==> src/rtl/alu_control_md.sv <==
// MIPS-32 ALU control decode plus an iterative multiply/divide engine
// that owns HI/LO and stalls the execute stage while it runs.
module alu_control_md #(
    parameter int DATA_W = 32
) (
    input  logic              clk,
    input  logic              reset_n,
    input  logic              in_valid,
    input  logic [1:0]        alu_op,
    input  logic [5:0]        funct,
    input  logic [DATA_W-1:0] op_a,
    input  logic [DATA_W-1:0] op_b,
    output logic [3:0]        alu_ctrl,
    output logic [DATA_W-1:0] md_result,
    output logic [DATA_W-1:0] hi,
    output logic [DATA_W-1:0] lo,
    output logic              busy,
    output logic              done,
    output logic              stall
);
    localparam int W  = DATA_W;
    localparam int CW = $clog2(DATA_W + 1);

    localparam logic [5:0] F_MFHI  = 6'b010000;
    localparam logic [5:0] F_MFLO  = 6'b010010;
    localparam logic [5:0] F_MULT  = 6'b011000;
    localparam logic [5:0] F_MULTU = 6'b011001;
    localparam logic [5:0] F_DIV   = 6'b011010;
    localparam logic [5:0] F_DIVU  = 6'b011011;

    typedef enum logic [1:0] {S_IDLE, S_MUL, S_DIV, S_FIX} state_t;
    state_t state, state_nx;

    logic [CW-1:0] cnt;
    logic [2*W:0]  acc;
    logic [W-1:0]  opnd;
    logic          is_div, dz, neg_q, neg_r;

    logic          rtype, is_md, is_mf, accept, last;
    logic          sgn, sa, sb;
    logic [W-1:0]  ma, mb;
    logic [W:0]    m_sum, d_sh, d_dif;
    logic [2*W-1:0] prod;
    logic [W-1:0]  q_fix, r_fix;

    assign rtype  = alu_op == 2'b10;
    assign is_md  = funct[5:2] == 4'b0110;
    assign is_mf  = funct == F_MFHI || funct == F_MFLO;
    assign accept = in_valid && rtype && is_md && state == S_IDLE;
    assign last   = cnt == CW'(W - 1);
    assign busy   = state != S_IDLE;
    assign stall  = in_valid && busy && rtype && (is_md || is_mf);

    assign md_result = !rtype          ? '0 :
                       funct == F_MFHI ? hi :
                       funct == F_MFLO ? lo : '0;

    always_comb begin
        alu_ctrl = 4'b1111;
        unique case (alu_op)
            2'b00: alu_ctrl = 4'b0010;
            2'b01: alu_ctrl = 4'b0110;
            2'b11: alu_ctrl = 4'b0000;
            default: begin
                case (funct)
                    6'b100000: alu_ctrl = 4'b0010;
                    6'b100010: alu_ctrl = 4'b0110;
                    6'b100100: alu_ctrl = 4'b0000;
                    6'b100101: alu_ctrl = 4'b0001;
                    6'b100110: alu_ctrl = 4'b0011;
                    6'b100111: alu_ctrl = 4'b1100;
                    6'b101010: alu_ctrl = 4'b0111;
                    6'b000000: alu_ctrl = 4'b1000;
                    6'b000010: alu_ctrl = 4'b1001;
                    F_MFHI, F_MFLO: alu_ctrl = 4'b1110;
                    F_MULT, F_MULTU, F_DIV, F_DIVU: alu_ctrl = 4'b1101;
                    default: alu_ctrl = 4'b1111;
                endcase
            end
        endcase
    end

    // Even funct codes are the signed variants
    assign sgn = ~funct[0];
    assign sa  = sgn & op_a[W-1];
    assign sb  = sgn & op_b[W-1];
    assign ma  = sa ? -op_a : op_a;
    assign mb  = sb ? -op_b : op_b;

    // acc = {partial product, multiplier} or {remainder, quotient}
    assign m_sum = acc[2*W:W] + {1'b0, acc[0] ? opnd : {W{1'b0}}};
    assign d_sh  = {acc[2*W-1:W], acc[W-1]};
    assign d_dif = d_sh - {1'b0, opnd};

    assign prod  = neg_q ? -acc[2*W-1:0] : acc[2*W-1:0];
    assign q_fix = neg_q ? -acc[W-1:0] : acc[W-1:0];
    assign r_fix = neg_r ? -acc[2*W-1:W] : acc[2*W-1:W];

    always_ff @(posedge clk or negedge reset_n) begin
        if (!reset_n) state <= S_IDLE;
        else          state <= state_nx;
    end

    always_comb begin
        state_nx = state;
        case (state)
            S_IDLE: if (accept)
                state_nx = !funct[1]     ? S_MUL :
                           op_b == '0    ? S_FIX : S_DIV;
            S_MUL, S_DIV: if (last) state_nx = S_FIX;
            S_FIX:   state_nx = S_IDLE;
            default: state_nx = S_IDLE;
        endcase
    end

    always_ff @(posedge clk or negedge reset_n) begin
        if (!reset_n) begin
            cnt    <= '0;
            acc    <= '0;
            opnd   <= '0;
            is_div <= 1'b0;
            dz     <= 1'b0;
            neg_q  <= 1'b0;
            neg_r  <= 1'b0;
            hi     <= '0;
            lo     <= '0;
            done   <= 1'b0;
        end else begin
            done <= 1'b0;
            case (state)
                S_IDLE: if (accept) begin
                    cnt    <= '0;
                    is_div <= funct[1];
                    dz     <= funct[1] && op_b == '0;
                    neg_q  <= sa ^ sb;
                    neg_r  <= sa;
                    opnd   <= funct[1] ? mb : ma;
                    acc    <= {{(W+1){1'b0}},
                               !funct[1] ? mb : op_b == '0 ? op_a : ma};
                end
                S_MUL: begin
                    acc <= {1'b0, m_sum, acc[W-1:1]};
                    cnt <= cnt + 1'b1;
                end
                S_DIV: begin
                    acc <= d_dif[W] ? {d_sh, acc[W-2:0], 1'b0}
                                    : {d_dif, acc[W-2:0], 1'b1};
                    cnt <= cnt + 1'b1;
                end
                S_FIX: begin
                    done <= 1'b1;
                    if (dz) begin
                        hi <= acc[W-1:0];
                        lo <= '1;
                    end else if (is_div) begin
                        hi <= r_fix;
                        lo <= q_fix;
                    end else begin
                        {hi, lo} <= prod;
                    end
                end
                default: ;
            endcase
        end
    end
endmodule

==> config.mk <==
export PLATFORM = ihp-sg13g2
export DESIGN_NAME = alu_control_md
export DESIGN_NICKNAME = d
export VERILOG_FILES = /design/src/rtl/alu_control_md.sv
export SDC_FILE = /design/constraint.sdc
export NUM_CORES = 1
export LEC_CHECK = 0
export BUFFER_PORTS_ARGS = -buffer_cell sg13g2_buf_2
export CAP_MARGIN = 10
export CORE_UTILIZATION = 40
export CTS_CLUSTER_DIAMETER = 30
export DETAILED_ROUTE_END_ITERATION = 10
export GPL_TIMING_DRIVEN = 0
export SLEW_MARGIN = 30
export SYNTH_ARGS = -nofsm -noshare
export SYNTH_HDL_FRONTEND = slang
export SYNTH_SLANG_ARGS = --single-unit
==> constraint.sdc <==
create_clock -name clk -period 8.35 [get_ports clk]
set_clock_uncertainty 0.1 [all_clocks]
set_input_delay 1.67 -clock clk [delete_from_list [all_inputs] [get_ports clk]]
set_output_delay 1.67 -clock clk [all_outputs]
set_load 0.01 [all_outputs]
==> summary.md <==
| Metric | Value |
|---|---|
| Result of the run | finished with violations |
| Violated checks | fanout limit |
| Die height | 313 um |
| Total clock buffers created by CTS | 49 |
| Top-area cell type share of the netlist area | 27.5% |
| Post-synthesis cell count | 2531 |
| Share of the yosys chip area belonging to registers | 27.5% |
| Unrepaired setup endpoints after global routing | no |
| Via count of the first global-routing pass | 19000 |
| Data arrival time of the critical path | 3540 ps |
| Final Hold Vio Count | 0 |
| Effective utilization at floorplan | 40.4% |
| Startpoint Class | input port |
| Largest stage delay on the critical path | 390 ps |
| Area of combinational cells with multiple inputs | 18900 um^2 |
| Max Buffers Root-to-Sink | 3 |
| Total number of cells along the worst setup path | 10 |
| Most numerous cell on the critical path | sg13g2_buf_1 |
| Power density normalized to cell area | 144 nW/um^2 |
| DRT Pass-1 Iters | 5 |
| Antenna cells | 0 |
| GRT Overall Usage | 14.0% |
| Synthesized flop and latch total | 174 |
| Global-route wire length before repair | 153 mm |
| Transition time of the tightest slew-check pin | 439 ps |
| Layout net count | 3005 |
| Slew headroom | 82.5% |
| Class of the most critical setup path | in -> out |
| Distinct cells, synth | 37 |
| Number of placement rows | 73 |
| Period Utilization, post-route | 63.6% |
| Number of hold-repair buffers added at the cts stage | 0 |
| Via density per instance | 6.93 |
| Area of the mapped netlist | 31000 um^2 |
| Post-Synthesis Net Count | 2606 |
| Reg2Reg Depth | 21 |
| Post-CTS setup buffers | 0 |
| Lkg Pwr | 2720 nW |
| Util after Layout | 47.1% |
| Standard cell with the maximum stage delay on the critical path | sg13g2_buf_1 |
| Crit end category | output port |
| Final WS setup | 3040 ps |
| Worst EP required | 6580 ps |
| Average routed wire per standard cell | 36.6 um |
| Clock latency on the worst-skew pair | 300 ps |
| Well tap count | 0 |
| Number of max-fanout violations in the final report | 1 |
| Setup slack on the worst flop-to-flop path | 3790 ps |
| Final sum of negative setup slack | 0 ps |
| Sequence of cells on the critical path | buf_1 -> inv_1 -> buf_1 -> buf_1 -> buf_1 -> buf_1 -> nor2_1 -> a21oi_1 -> nor2_1 -> buf_2 |
| Routed Antenna Nets | 0 |
| Hpwl dp | 89.6 mm |
| Clock root buffer | sg13g2_buf_16 |
| Initial antenna violation count | 0 |
| Hold/Removal Path Class | reg -> reg |
| DRT iter0 DRCs | 2222 |
| Worst Hold Depth | 2 |
| Detailed-route via count | 20400 |
| Maximum level of the CTS H-tree | 5 |
| Top cell family by delay on the critical path | buffers and inverters |
| Worst Path Max Fanout | 8 |
| Die width | 313 um |
| Final RePlAce weighted congestion | 0.547 |
| Number of pins exceeding their max-slew limit in the final report | 0 |
| Top flip-flop cell by instance count after synthesis | sg13g2_dfrbpq_1 |
| Register cell area after layout | 8520 um^2 |
| Total of warnings raised by yosys | 1 |
| Largest cells by area after synthesis | sg13g2_dfrbpq_1 27%, sg13g2_xnor2_1 9.6%, sg13g2_o21ai_1 8.6% |
| Floorplan core area | 76700 um^2 |
| Resize count post-CTS | 0 |
| Buffers & Inverters on Critical Path | 7 |
| Congestion Overflow GR | 0 |
| VDD IR max | 3.98 mV |
| I/O pin count | 178 |
| Setup violations, final | 0 |
| Port buffer count | 145 |
| Largest net degree at the start of global routing | 17 |
| Clock transition at the register clock pins on the worst setup and hold paths after CTS | 20 ps |
| Share of final-layout standard cells stronger than drive strength 1 | 9.28% |
| Maxcap violations | 0 |
| Area overhead of the layout relative to synthesis | 16.4% |
| Aggregate routed wire length | 108 mm |
| Fmax achieved | 188 MHz |
| Final critical delay including setup and external delays | 5310 ps |
| Area of the die | 98200 um^2 |
| Placement-stage worst setup slack | 2980 ps |
| Fillcell total | 4758 |
| Synthesized area per cell | 12.2 um^2 |
| Clock Sinks | 174 |
| Hold Worst Slack | 214 ps |
| Dominant cell type by area after synthesis | sg13g2_dfrbpq_1 |
| Clock tree from TritonCTS | done |
| DRC violation count after routing | 0 |
area by class of cell:
class | count | area share, %
Clock inverter | 14 | 0.211
Buffer | 336 | 7.76
Inverter | 139 | 2.10
Sequential cell | 174 | 23.6
Multi-Input combinational cell | 1882 | 52.4
Timing Repair Buffer | 348 | 7.73
Clock buffer | 49 | 6.16
kinds of logic after synthesis:
logic type             Yosys count  synth area share, %
AO/OA/AOI/OAI                  728                 23.4
XOR/XNOR                       276                 12.9
buffers and inverters          475                 11.5
flip-flops                     174                 27.5
multiplexers                    20                 1.36
AND/OR/NAND/NOR                858                 23.4
state kept, by name (all words and copies together) (netlist names):
| signal | cells |
|---|---|
| dz | 1 |
| acc | 65 |
| done | 1 |
| neg_r | 1 |
| hi | 32 |
| opnd | 32 |
| state | 2 |
| neg_q | 1 |
| is_div | 1 |
| lo | 32 |
| cnt | 6 |
worst paths after layout:
path | from | to
max in group asynchronous | reset_n | acc[9]$_DFFE_PN0P_
min in group asynchronous | reset_n | opnd[6]$_DFFE_PN0P_
max | funct[1] | md_result[30]
min | hi[1]$_DFFE_PN0P_ | hi[1]$_DFFE_PN0P_
max reg2reg | acc[0]$_DFFE_PN0P_ | lo[2]$_DFFE_PN0P_
min reg2reg | hi[1]$_DFFE_PN0P_ | hi[1]$_DFFE_PN0P_
cells in the final DEF (no fill, tap or decap), drive strengths merged:
master  instances
xor2           72
nor4           18
buf           733
and3           33
o21ai         294
nand2b         54
or3             8
nand2         221
inv           153
and4            4
a21o           47
or2            18
a221oi         54
nand3          48
mux4            3
xnor2         204
or4             7
nor3           67
dfrbpq        174
nor2b          41
nand4           9
mux2           17
nor2          284
nand3b          6
and2           40
a22oi          95
a21oi         238
Yosys cell counts, types with 8 or more instances:
library cell     number
sg13g2_nand2_1      217
sg13g2_nor3_1        64
sg13g2_buf_4         27
sg13g2_or2_1         18
sg13g2_a21oi_1      236
sg13g2_xnor2_1      204
sg13g2_and3_1        33
sg13g2_buf_2         29
sg13g2_a22oi_1       95
sg13g2_nand3_1       48
sg13g2_buf_1        273
sg13g2_and2_1        40
sg13g2_or3_1          8
sg13g2_xor2_1        72
sg13g2_a221oi_1      54
sg13g2_mux2_1        17
sg13g2_o21ai_1      294
sg13g2_nor2b_1       40
sg13g2_nand2b_1      53
sg13g2_nand4_1        9
sg13g2_nor2_1       283
sg13g2_inv_1        139
sg13g2_nor4_1        14
sg13g2_dfrbpq_1     174
sg13g2_a21o_1        47
worst min-delay path: stages, from the launching register on:
cell             delay (ps)
sg13g2_dfrbpq_1         190
sg13g2_nand2_1           40
sg13g2_o21ai_1           40
stage by stage:
stage	instance area (um^2)	power, mW	std cells
finish	36100	5.21	2942
CTS	36100	5.14	2942
global route	36100	5.44	2942
floorplan	31000	3.09	2531
global placement	32300	3.79	2676
detailed placement	33800	3.93	2879
per-layer routing:
layer / wire length [um] / global-route usage [%] / up-vias / share of wire, %
Metal5: 1200 / 0.273 / - / 1.1
Metal4: 12200 / 1.92 / 95 / 11
Metal3: 50100 / 23.5 / 1428 / 47
Metal2: 44100 / 31.0 / 9466 / 41
Metal1: - / - / 9396 / -
power breakdown:
group / internal (mW) / total, mW / switching [mW]
combinational: 0.906 / 2.50 / 1.59
clock: 0.855 / 1.21 / 0.349
sequential: 1.43 / 1.50 / 0.0740
total: 3.19 / 5.21 / 2.02
(Power assumes the default switching activity.)
